==> config.mk <==
export PLATFORM = asap7
export DESIGN_NAME = uart_tx
export DESIGN_NICKNAME = d
export VERILOG_FILES = /design/src/rtl/uart_pkg.sv /design/src/rtl/uart_tx_serializer.sv /design/src/rtl/uart_tx.sv
export SDC_FILE = /design/constraint.sdc
export NUM_CORES = 1
export LEC_CHECK = 0
export ABC_AREA = 1
export BUFFER_PORTS_ARGS = -buffer_cell BUFx3_ASAP7_75t_R
export CORE_MARGIN = 1
export CORE_UTILIZATION = 49
export CORNER = TC
export DETAILED_ROUTE_END_ITERATION = 7
export GPL_TIMING_DRIVEN = 0
export HOLD_SLACK_MARGIN = 3.0
export PLACE_DENSITY = 0.7
export SLEW_MARGIN = 20
export SYNTH_ARGS = -nofsm -noshare
export SYNTH_HDL_FRONTEND = slang
export SYNTH_SLANG_ARGS = --single-unit
==> constraint.sdc <==
# times in ps, capacitances in fF
create_clock -name i_clk -period 300 [get_ports i_clk]
set_clock_uncertainty 15 [all_clocks]
set_input_delay 30 -clock i_clk [delete_from_list [all_inputs] [get_ports i_clk]]
set_output_delay 30 -clock i_clk [all_outputs]
set_load 5 [all_outputs]
==> src/rtl/uart_pkg.sv <==
// Shared UART definitions: transmitter state encoding, parity selectors, line levels.
package uart_pkg;

    typedef enum logic [2:0] {
        IDLE   = 3'd0,
        START  = 3'd1,
        DATA   = 3'd2,
        PARITY = 3'd3,
        STOP   = 3'd4
    } tx_state_e;

    localparam logic PAR_EVEN   = 1'b0;
    localparam logic PAR_ODD    = 1'b1;

    localparam logic LINE_IDLE  = 1'b1;
    localparam logic LINE_START = 1'b0;

endpackage

==> src/rtl/uart_tx_serializer.sv <==
// Payload shift register plus data-bit counter for the UART transmitter.
// o_bit is the bit the line should carry next: the current LSB, or the
// LSB after this cycle's shift when i_shift is asserted.
module uart_tx_serializer #(
    parameter int unsigned DATA_WIDTH = 8
) (
    input  logic                  i_clk,
    input  logic                  i_rst,
    input  logic                  i_load,
    input  logic [DATA_WIDTH-1:0] i_data,
    input  logic                  i_shift,
    output logic                  o_bit,
    output logic                  o_done
);

    localparam int unsigned      CNT_W    = (DATA_WIDTH > 1) ? $clog2(DATA_WIDTH) : 1;
    localparam logic [CNT_W-1:0] CNT_LAST = CNT_W'(DATA_WIDTH - 1);

    logic [DATA_WIDTH-1:0] shift_q;
    logic [DATA_WIDTH-1:0] shift_next;
    logic [CNT_W-1:0]      cnt_q;

    assign shift_next = shift_q >> 1;
    assign o_done     = (cnt_q == CNT_LAST);

    // Looking one shift ahead lets the registered line output carry bit k+1
    // in the cycle after the shift, so bit 0 can go out straight from START.
    assign o_bit      = i_shift ? shift_next[0] : shift_q[0];

    // Load clears the counter; shifting stops counting at the last bit (no wrap).
    always_ff @(posedge i_clk) begin
        if (i_rst) begin
            shift_q <= '0;
            cnt_q   <= '0;
        end else if (i_load) begin
            shift_q <= i_data;
            cnt_q   <= '0;
        end else if (i_shift && !o_done) begin
            shift_q <= shift_next;
            cnt_q   <= cnt_q + CNT_W'(1);
        end
    end

endmodule

==> src/rtl/uart_tx.sv <==
// UART transmitter: start bit, LSB-first data, optional parity, stop bit.
// One i_clk cycle is one bit period; o_tx and o_busy come straight from flops.
module uart_tx
    import uart_pkg::*;
#(
    parameter int unsigned DATA_WIDTH = 8
) (
    input  logic                  i_clk,
    input  logic                  i_rst,
    input  logic [DATA_WIDTH-1:0] i_data,
    input  logic                  i_data_valid,
    input  logic                  i_par_en,
    input  logic                  i_par_type,
    output logic                  o_tx,
    output logic                  o_busy
);

    tx_state_e             state_q;
    tx_state_e             state_d;
    logic [DATA_WIDTH-1:0] data_q;
    logic                  par_en_q;
    logic                  par_type_q;
    logic                  tx_d;
    logic                  busy_d;
    logic                  accept;
    logic                  shift_en;
    logic                  ser_bit;
    logic                  ser_done;
    logic                  parity_bit;

    // New payload is taken only while idle or during the stop bit.
    assign accept     = i_data_valid && ((state_q == IDLE) || (state_q == STOP));
    assign shift_en   = (state_q == DATA) && !ser_done;
    assign parity_bit = (^data_q) ^ (par_type_q == PAR_ODD);

    uart_tx_serializer #(
        .DATA_WIDTH (DATA_WIDTH)
    ) u_serializer (
        .i_clk   (i_clk),
        .i_rst   (i_rst),
        .i_load  (accept),
        .i_data  (i_data),
        .i_shift (shift_en),
        .o_bit   (ser_bit),
        .o_done  (ser_done)
    );

    // State register, registered outputs and the per-frame latched settings.
    always_ff @(posedge i_clk) begin
        if (i_rst) begin
            state_q    <= IDLE;
            o_tx       <= LINE_IDLE;
            o_busy     <= 1'b0;
            data_q     <= '0;
            par_en_q   <= 1'b0;
            par_type_q <= PAR_EVEN;
        end else begin
            state_q <= state_d;
            o_tx    <= tx_d;
            o_busy  <= busy_d;
            if (accept) begin
                data_q     <= i_data;
                par_en_q   <= i_par_en;
                par_type_q <= i_par_type;
            end
        end
    end

    // Next state plus the line/busy values that go with it.
    always_comb begin
        state_d = state_q;
        tx_d    = LINE_IDLE;
        busy_d  = 1'b0;
        unique case (state_q)
            IDLE: begin
                if (accept) begin
                    state_d = START;
                    tx_d    = LINE_START;
                    busy_d  = 1'b1;
                end
            end
            START: begin
                state_d = DATA;
                tx_d    = ser_bit;
                busy_d  = 1'b1;
            end
            DATA: begin
                busy_d = 1'b1;
                if (ser_done) begin
                    if (par_en_q) begin
                        state_d = PARITY;
                        tx_d    = parity_bit;
                    end else begin
                        state_d = STOP;
                        tx_d    = LINE_IDLE;
                    end
                end else begin
                    tx_d = ser_bit;
                end
            end
            PARITY: begin
                state_d = STOP;
                tx_d    = LINE_IDLE;
                busy_d  = 1'b1;
            end
            STOP: begin
                if (accept) begin
                    state_d = START;
                    tx_d    = LINE_START;
                    busy_d  = 1'b1;
                end else begin
                    state_d = IDLE;
                end
            end
            default: begin
                state_d = IDLE;
            end
        endcase
    end

endmodule

==> results of run 1 <==
-- stage by stage --
step / std cells / instance area [um^2] / hold slack, ps / util (%)
2_1_floorplan: 154 / 20.2 / 25.9 / -
3_3_place_gp: 214 / 22.8 / 38.2 / 57.6
3_5_place_dp: 214 / 22.8 / 38.3 / 57.6
4_1_cts: 239 / 24.6 / 3.62 / 62.2
5_1_grt: 239 / 24.6 / 3.31 / 62.2
6_report: 239 / 24.6 / 5.04 / 62.2
-- cell usage after synthesis, types with 2 or more instances --
cell type	number
DFFHQNx1	26
INVx1	23
NAND2x1	18
AO21x1	14
OA211x2	12
NOR2x2	8
NOR2x1	7
OAI22x1	6
AOI21x1	5
AND3x1	4
OAI21x1	4
XOR2x2	4
AND2x2	3
BUFx6f	2
INVx2	2
NAND3x1	2
OR3x1	2
XNOR2x2	2
-- power by group --
part / internal, uW / switching [uW] / leakage, uW
combinational: 68.0 / 78.8 / 0.0137
clock: 11.9 / 31.6 / 0.000281
sequential: 131 / 14.9 / 0.00583
-- state kept, by name, summed over array words and instances (netlist names) --
register and flops:
data_q 8, state_q 3, u_serializer.cnt_q 3, par_en_q 1
o_busy 1, par_type_q 1, u_serializer.shift_q 8, o_tx 1
-- placed cells by master (no fill, tap or decap), types with 2 or more instances in the layout --
| cell type | synthesis | final |
|---|---|---|
| BUFx2 | 1 | 25 |
| NOR2x1 | 7 | 7 |
| NAND3x1 | 2 | 2 |
| OR3x1 | 2 | 2 |
| AO21x1 | 14 | 14 |
| BUFx6f | 2 | 2 |
| INVx2 | 2 | 2 |
| AND2x2 | 3 | 3 |
| OAI22x1 | 6 | 6 |
| NAND2x1 | 18 | 18 |
| AND3x1 | 4 | 4 |
| NOR2x2 | 8 | 8 |
| AOI21x1 | 5 | 5 |
| OAI21x1 | 4 | 4 |
| XOR2x2 | 4 | 4 |
| XNOR2x2 | 2 | 2 |
| DFFHQNx1 | 26 | 26 |
| BUFx3 | 0 | 14 |
| INVx1 | 23 | 23 |
| OA211x2 | 12 | 12 |
-- logic make-up after synthesis --
kind of cell	after synthesis	share of synthesized area, %
XOR/XNOR	6	4.76
buffers and inverters	30	8.37
flip-flops	26	37.5
AND/OR/NAND/NOR	47	24.1
AO/OA/AOI/OAI	45	25.3
-- layout make-up --
type                       instances  area [um^2]
inverter                          26         1.21
clock buffer                       3        0.219
clock inverter                     1       0.0729
multi-input combinational         98         10.9
tap                               46         1.34
timing repair buffer              35         2.76
buffer                             4        0.481
fill                             229         15.0
sequential                        26         7.58
-- worst max-delay path by stage --
stage                     slack [ps]  cells after the start                     end               startpoint
after floorplan                   54                      7         o_tx$_SDFF_PP1_  state_q[1]$_SDFFE_PP0P_
after global placement            43                      7         o_tx$_SDFF_PP1_  state_q[1]$_SDFFE_PP0P_
after detailed placement          42                      7         o_tx$_SDFF_PP1_  state_q[1]$_SDFFE_PP0P_
after CTS                         33                      7  data_q[2]$_SDFFE_PP0P_  state_q[1]$_SDFFE_PP0P_
after global routing              20                      7  data_q[3]$_SDFFE_PP0P_  state_q[1]$_SDFFE_PP0P_
final                             31                      7  data_q[3]$_SDFFE_PP0P_  state_q[1]$_SDFFE_PP0P_
-- metal layers --
layer  global-route usage, %  wire length (um)  share of wire [%]  vias to the layer above
M1                         -                 -                  -                      588
M2                      13.3               131                 40                      709
M3                      13.0               167                 51                       51
M4                      1.68                17                5.2                       12
M5                      2.02                11                3.4                        0
M6                         0                 0                  0                        0
M7                         0                 0                  0                        -
-- worst max-delay path, cell delays in order (launching register included) --
cell and delay (ps):
DFFHQNx1 82, NAND2x2 32, NOR2x2 18, BUFx6f 26, NOR2x2 19, INVx2 24, OAI22x1 16, BUFx2 22
==> key figures, run 1 <==
Global routing
  – GR Overflow Total: 0
  – Maximum number of pins on one net before global-route repair: 16
  – First-pass GRT wire length: between 500 and 600 um
  – GRT Util Overall: ~6.2%
  – Vias in the first global route: ~1400

Hold path
  – Tightest Hold Check Type: input port to flop
  – Hold EP: u_serializer.shift_q[1]$_SDFFE_PP0P_
  – Hold depth: 4
  – Min-delay src: i_rst

CTS
  – H-tree depth: 1
  – Num Clock Sinks: 26
  – Post-CTS Resized: 0
  – CTS Buffer Depth: 2
  – # Post-CTS Setup Buffers: 0
  – CTS tree: done
  – Root Buffer: BUFx2
  – Hold-fix buffers, CTS: 21
  – Clk pin slew, worst setup/hold paths: roughly 47 ps
  – Clk Latency, worst-skew pair: roughly 50 ps
  – Total CTS buffers: 3

Cells and area
  – Final nets: ~210
  – P&R area growth vs syn: 21.7%
  – Antenna diodes: 0
  – Share of cells above drive strength 1: 39.9%

Detailed routing
  – Avg WL per Cell: around 1.4 um
  – Vias after detailed routing: around 1400
  – Antenna Nets Post-Route: 0
  – Post-route DRC: 0
  – First DRT Iteration DRCs: 29
  – Final WL: roughly 330 um
  – Via-per-instance ratio: 5.69
  – Drt pass-1 iters: 2

STA
  – RSZ-0062 raised after global routing: no
  – # setup viols final: 0
  – Max Fclk: approximately 3700 MHz
  – Sum Neg Setup Slack: 0 ps
  – Ratio of final minimum period to clock period: about 90%
  – Time the worst path needs with I/O delays and setup: 269 ps
  – Final max-slew violation count: 0
  – Setup WS post-layout: 31.4 ps
  – Fin. Hold Viols: 0
  – Actual slew at the worst max-slew pin: approximately 62 ps
  – Relative slew margins: about 81%

Flow run
  – Total of max-cap violations: 0

Place
  – IO buf count: 14
  – RePlAce Congestion: around 0.5
  – HPWL after DPL: ~250 um
  – Dpl ws: approximately 42 ps

Setup path
  – WS Path Type: flop to flop
  – Worst R2R Path Depth: 7
  – Setup slack, reg-to-reg: ~31 ps
  – CP startpoint kind: flop
  – Critical Path RT: 327 ps
  – Crit path max fanout: 10
  – R2r endpoint: data_q[3]$_SDFFE_PP0P_
  – Worst setup EP type: flop
  – WP data arrival: between 200 and 300 ps
  – Worst R2R Start: state_q[1]$_SDFFE_PP0P_

Floorplan
  – Die Wd: approximately 8.4 um
  – Standard-cell rows: 23
  – Height of the chip: between 8 and 9 um
  – Core box area: 39.6 um^2
  – Die Area: slightly above 70 um^2
  – Top Ports: 15
  – Initial core utilization: between 50% and 60%

Pwr
  – Static Leak: just under 0.02 uW
  – VDD IR max: between 0.004 and 0.005 V
  – Tot Pwr: ~340 uW
  – P per Cell Area: 13700 nW/um^2

Logic synthesis
  – Mapped Area: ~20 um^2
  – Yosys top cell by area: DFFHQNx1
  – Seq/Total Area, Yosys: roughly 38%
  – Yosys cell types: 28
  – Async S/R FF share, synth: 0%
  – Syn_nets: around 170
  – Syn Area/Cell: 0.131 um^2
  – Synth warn: 1
  – #FFs+latches synth: 26
  – Share of the synthesized area in the top cell type: roughly 38%
  – Synth area leaders: DFFHQNx1, NAND2x1, OA211x2
  – Cells after Synth: about 150
  – Top_reg_cell synth: DFFHQNx1

Run status
  – Status: complete, no violations
Power figures use the tool's default switching activity.
==> run 2: changes to the inputs <==
clock period = 255 ps   (was 300 ps; I/O delays follow)
==> run 2 against run 1 <==
Compared with the run above:
- clock-buffer cell count is the same
- hold slack gained 0.47 ps
- core utilization grew 1.2 points
- total power grew 21%
- highest routed layer unchanged
- largest cell class unchanged
- combinational power grew 25%
==> key figures, run 2 (synthesis gave the netlist of run 1 again) <==
Detailed routing
  – Avg WL per Cell: between 1 and 1.5 um
  – M4 WL: 20 um
  – Vias after detailed routing: ~1400
  – Via-per-instance ratio: 5.64
  – Max Used Layer: M5
  – Final WL: around 340 um
  – Drt pass-1 iters: 2
  – M2 WL: ~140 um
  – M3 wire len: approximately 180 um
  – First DRT Iteration DRCs: 24
  – Post-route DRC: 0
  – Antenna Nets Post-Route: 0

STA
  – Max Fclk: roughly 4000 MHz
  – Time the worst path needs with I/O delays and setup: about 250 ps
  – Actual slew at the worst max-slew pin: a little over 60 ps
  – Setup WS post-layout: slightly above 4 ps
  – Relative slew margins: 81.1%
  – # setup viols final: 0
  – Final max-slew violation count: 0
  – Ratio of final minimum period to clock period: 98.4%
  – Fin. Hold Viols: 0
  – RSZ-0062 raised after global routing: yes

Floorplan
  – Initial core utilization: 51.1%
  – Standard-cell rows: 23
  – Core box area: approximately 40 um^2
  – Top Ports: 15
  – Height of the chip: roughly 8.4 um
  – Die Wd: ~8.4 um
  – Die Area: around 71 um^2

Cells and area
  – Most common cell after layout, fill and taps aside: DFFHQNx1
  – Largest registers: data_q: 8 flops, u_serializer.shift_q: 8 flops
  – Final nets: around 210
  – Final Core Density: 63.4%
  – Most frequent cells in the layout: DFFHQNx1, INVx1, BUFx3, BUFx2, NAND2x1
  – Antenna diodes: 0
  – P&R area growth vs syn: 24.1%
  – Fillers: about 230
  – Design area: ~25 um^2
  – Share of cells above drive strength 1: a little over two fifths

Place
  – Post-DP Area: between 20 and 25 um^2
  – RePlAce Congestion: about 0.5
  – IO buf count: 14
  – Dpl ws: -2.65 ps
  – HPWL after DPL: roughly 250 um

CTS
  – Clk Latency, worst-skew pair: between 50 and 60 ps
  – CTS tree: done
  – Total CTS buffers: 3
  – Clk pin slew, worst setup/hold paths: roughly 45 ps
  – CTS Buffer Depth: 2
  – Num Clock Sinks: 26
  – H-tree depth: 1
  – Root Buffer: BUFx2

Setup path
  – Setup slack, reg-to-reg: roughly 4.1 ps
  – Crit path cell chain: INVx2, AND3x1, BUFx6f, AO21x2, INVx4, AO21x1, NOR2x2
  – Crit path max fanout: 7
  – WS Path Type: flop to flop
  – Max stage delay on crit path: slightly below 80 ps
  – Buf/Inv on CP: 3
  – WP data arrival: between 200 and 300 ps
  – CP startpoint kind: flop
  – R2r endpoint: u_serializer.shift_q[1]$_SDFFE_PP0P_
  – Worst R2R Path Depth: 7
  – Worst setup EP type: flop
  – Critical Path RT: approximately 280 ps
  – Worst R2R Start: state_q[1]$_SDFFE_PP0P_
  – Slowest CP cell: DFFHQNx2
  – Delay-heaviest family, CP: flip-flops

Global routing
  – Maximum number of pins on one net before global-route repair: 16
  – Vias in the first global route: around 1400
  – First-pass GRT wire length: 564 um
  – GRT Util Overall: under 10%
  – GR Overflow Total: 0

Pwr
  – VDD IR max: ~0.0050 V
  – Psw: around 150 uW
  – P per Cell Area: 16200 nW/um^2
  – Comb pwr share: between 40% and 50%
  – Int Pwr: approximately 260 uW
  – Sequential power share: a little over two fifths
  – Clock network power share: 12.8%
  – Sw Ratio: 37.1%
  – Static Leak: approximately 0.021 uW

Hold path
  – Min-delay src: i_par_en
  – Hold depth: 3
  – Tightest Hold Check Type: input port to flop
  – Hold EP: par_en_q$_SDFFE_PP0P_

Flow run
  – Total of max-cap violations: 0

Run status
  – Status: complete, no violations
-- run 2: cell types whose count changed in the layout (fill, tap and decap cells not counted) --
cell and delta:
NAND2x1 -1, BUFx3 +8, DFFHQNx2 +1, DFFHQNx1 -1
BUFx2 -4, NAND2x2 +1
-- run 2: per-layer routing --
layer  track usage, %  vias up
M4               1.68        9
M3               13.1       50
M6                  0        0
M1                  -      596
M5               2.14        0
M7                  0        -
M2               13.6      715
-- run 2: layout make-up --
| class | count | area, um^2 | area share, % |
|---|---|---|---|
| plain buffers | 4 | 0.481 | 1.92 |
| clock buffers | 3 | 0.219 | 0.872 |
| clock inverters | 1 | 0.0729 | 0.291 |
| inverters | 26 | 1.21 | 4.83 |
| multi-input cells | 98 | 11.0 | 43.8 |
| flip-flops and latches | 26 | 7.60 | 30.3 |
| well taps | 46 | 1.34 | 5.35 |
| repair buffers | 39 | 3.16 | 12.6 |
-- run 2: worst min-delay path, delay by kind of cell --
family	cells	cell delay (ps)
and+or+nand+nor	1	13
buffers and inverters	1	12
AOI/OAI and AO/OA	1	22
-- run 2: power by group through the flow --
stage          Combinational, uW  Sequential (uW)  Clock (uW)
5_1_grt                      192              173        55.4
2_1_floorplan                146              176           0
3_5_place_dp                 166              178           0
6_report                     184              172        52.1
3_3_place_gp                 164              177           0
4_1_cts                      172              172        52.8
-- run 2: timing repair --
action	CTS	global route
setup endpoints to repair	7	14
gates cloned	0	0
resized for setup	1	1
pin swaps	0	9
hold endpoints to repair	17	1
setup buffers	1	7
hold buffers	16	1
-- run 2: how the worst max path moves through the flow --
stage	cells past startpoint	end	slack, ps	from
after floorplan	7	o_tx$_SDFF_PP1_	9	state_q[1]$_SDFFE_PP0P_
after global placement	7	o_tx$_SDFF_PP1_	-2	state_q[1]$_SDFFE_PP0P_
after detailed placement	7	o_tx$_SDFF_PP1_	-3	state_q[1]$_SDFFE_PP0P_
after CTS	7	o_tx$_SDFF_PP1_	1	state_q[0]$_SDFFE_PP0P_
after global routing	7	o_tx$_SDFF_PP1_	-3	state_q[0]$_SDFFE_PP0P_
final	7	u_serializer.shift_q[1]$_SDFFE_PP0P_	4	state_q[1]$_SDFFE_PP0P_
-- run 2: through the flow --
stage | std cells | total power, uW | hold slack [ps] | setup TNS [ps]
6_report | 243 | 407 | 5.51 | 0
5_1_grt | 243 | 420 | 3.40 | -3.88
4_1_cts | 235 | 397 | 3.35 | 0
3_5_place_dp | 214 | 344 | 38.3 | -14.9
3_3_place_gp | 214 | 341 | 38.2 | -4.36
2_1_floorplan | 154 | 322 | 21.4 | 0
==> run 3: changes to the inputs <==
CELL_PAD_IN_SITES_DETAIL_PLACEMENT = 0   (was unset)
CELL_PAD_IN_SITES_GLOBAL_PLACEMENT = 2   (was unset)
CORE_UTILIZATION = 39   (was 49)
PLACE_DENSITY = unset   (was 0.7)
PLACE_DENSITY_LB_ADDON = 0.1   (was unset)
==> run 3 against run 2 <==
Compared with the run above:
- non-clock buffer count fell by 2
- first-iteration DRC count down 42%
- hold slack gained 1.1 ps
- total power decreased by 1.6%
- via count increased by 1.8%
- largest power group unchanged
- cell count grew 1.2%
- flip-flop and latch count did not move
==> key figures, run 3 (synthesis gave the netlist of run 1 again) <==
CTS
  – Total CTS buffers: 3
  – Clk Latency, worst-skew pair: around 50 ps
  – CTS tree: done
  – Num Clock Sinks: 26
  – Clk pin slew, worst setup/hold paths: 42 ps
  – CTS Buffer Depth: 2
  – Root Buffer: BUFx2
  – H-tree depth: 1

Run status
  – Status: complete, no violations

STA
  – Max Fclk: 4090 MHz
  – Setup WS post-layout: about 10 ps
  – RSZ-0062 raised after global routing: no
  – Ratio of final minimum period to clock period: a little over nine tenths
  – Fin. Hold Viols: 0
  – # setup viols final: 0
  – Time the worst path needs with I/O delays and setup: roughly 240 ps
  – Relative slew margins: between 80 and 90%
  – Final max-slew violation count: 0
  – Actual slew at the worst max-slew pin: approximately 60 ps

Detailed routing
  – Post-route DRC: 0
  – Antenna Nets Post-Route: 0
  – Drt pass-1 iters: 3
  – Avg WL per Cell: 1.43 um
  – First DRT Iteration DRCs: 14
  – Via-per-instance ratio: about 5.7
  – Vias after detailed routing: ~1400
  – Final WL: about 350 um

Cells and area
  – Final nets: between 200 and 250
  – Design area: around 25 um^2
  – Most frequent cells in the layout: DFFHQNx1, INVx1, BUFx3, BUFx2, NAND2x1
  – Largest registers: data_q: 8 flops, u_serializer.shift_q: 8 flops
  – Most common cell after layout, fill and taps aside: DFFHQNx1
  – Antenna diodes: 0
  – Share of cells above drive strength 1: between 40% and 50%
  – Non-filler cells, final: 246
  – Fillers: ~280
  – P&R area growth vs syn: 23.8%

Floorplan
  – Standard-cell rows: 26
  – Core box area: 50.0 um^2
  – Top Ports: 15
  – Height of the chip: slightly above 9 um
  – Die Area: 84.6 um^2
  – Die Wd: roughly 9.2 um
  – Initial core utilization: between 40% and 50%

Setup path
  – Critical Path RT: ~280 ps
  – WP data arrival: about 270 ps
  – Worst R2R Path Depth: 7
  – Worst setup EP type: flop
  – CP startpoint kind: flop
  – WS Path Type: flop to flop
  – Crit path max fanout: 10

Place
  – Post-DP Area: roughly 23 um^2
  – HPWL after DPL: about 270 um
  – IO buf count: 14
  – DP Cell Count: 220
  – RePlAce Congestion: approximately 0.5
  – Dpl ws: -4.98 ps

Hold path
  – Tightest Hold Check Type: input port to flop
  – Hold depth: 4

Pwr
  – Tot Pwr: roughly 400 uW
  – VDD IR max: around 0.0029 V
  – Static Leak: 0.0204 uW
  – P per Cell Area: roughly 16000 nW/um^2

Global routing
  – GRT Util Overall: 5.10%
  – Vias in the first global route: between 1000 and 1500
  – Grt M3 use: 9.77%
  – GR Util M2: between 10% and 20%
  – Maximum number of pins on one net before global-route repair: 14
  – Grt peak-use layer: M2
  – GR Layer Usage M4: roughly 1.4%
  – First-pass GRT wire length: approximately 570 um
  – GR Overflow Total: 0

Flow run
  – Total of max-cap violations: 0
run 3: cell count changes in the layout (fill, tap and decap cells not counted):
cell,delta
BUFx2,-1
BUFx3,-1
INVx3,-1
run 3: report_power, final:
part           internal [uW]  leakage [uW]  total [uW]  switching (uW)
Combinational           86.2        0.0143         183            96.8
Sequential               155       0.00588         171            16.6
Clock                   12.4      0.000205        46.6            34.2
Total                    253        0.0204         401             148
run 3: worst max-delay path: stages (launching register included):
cell	delay (ps)
DFFHQNx2	78
NAND2x2	27
NOR2x2	17
BUFx6f	26
AO21x1	26
NAND2x1	17
NOR3x1	19
OAI21x1	10
run 3: worst paths after layout:
| check | endpoint | start | slack (ps) |
|---|---|---|---|
| max | o_tx$_SDFF_PP1_ | state_q[1]$_SDFFE_PP0P_ | 10 |
| min | data_q[0]$_SDFFE_PP0P_ | i_data[0] | 7 |
| max reg2reg | o_tx$_SDFF_PP1_ | state_q[1]$_SDFFE_PP0P_ | 10 |
| min reg2reg | data_q[1]$_SDFFE_PP0P_ | data_q[1]$_SDFFE_PP0P_ | 37 |
run 3: through the flow:
| stage | utilization (%) | hold WS, ps | setup TNS (ps) |
|---|---|---|---|
| finish | 50.0 | 6.60 | 0 |
| global route | 50.0 | 4.33 | 0 |
| CTS | 49.4 | 5.34 | 0 |
| detailed placement | 45.9 | 38.5 | -26.7 |
| global placement | 45.9 | 38.0 | -20.7 |
| floorplan | - | 21.4 | 0 |
run 3: timing repair:
item,CTS,global route
setup buffers,3,5
setup endpoints to repair,7,14
gates resized for setup,2,0
hold endpoints to repair,14,0
hold buffers,16,0
pin swaps,4,3
run 3: area by class of cell:
type	instances	area (um^2)	area share (%)
Buffer	3	0.335	1.34
Clock buffer	3	0.219	0.874
Inverter	26	1.21	4.84
Multi-Input combinational cell	98	11.0	43.9
Sequential cell	26	7.60	30.4
Tap cell	52	1.52	6.06
Timing Repair Buffer	38	3.15	12.6
run 3: routing by layer:
| layer | wire, um | share of wire (%) | vias to the layer above |
|---|---|---|---|
| M7 | 0 | 0 | - |
| M6 | 0 | 0 | 0 |
| M5 | 10 | 2.8 | 0 |
| M4 | 20 | 5.7 | 10 |
| M3 | 165 | 47 | 46 |
| M2 | 155 | 44 | 748 |
| M1 | - | - | 591 |
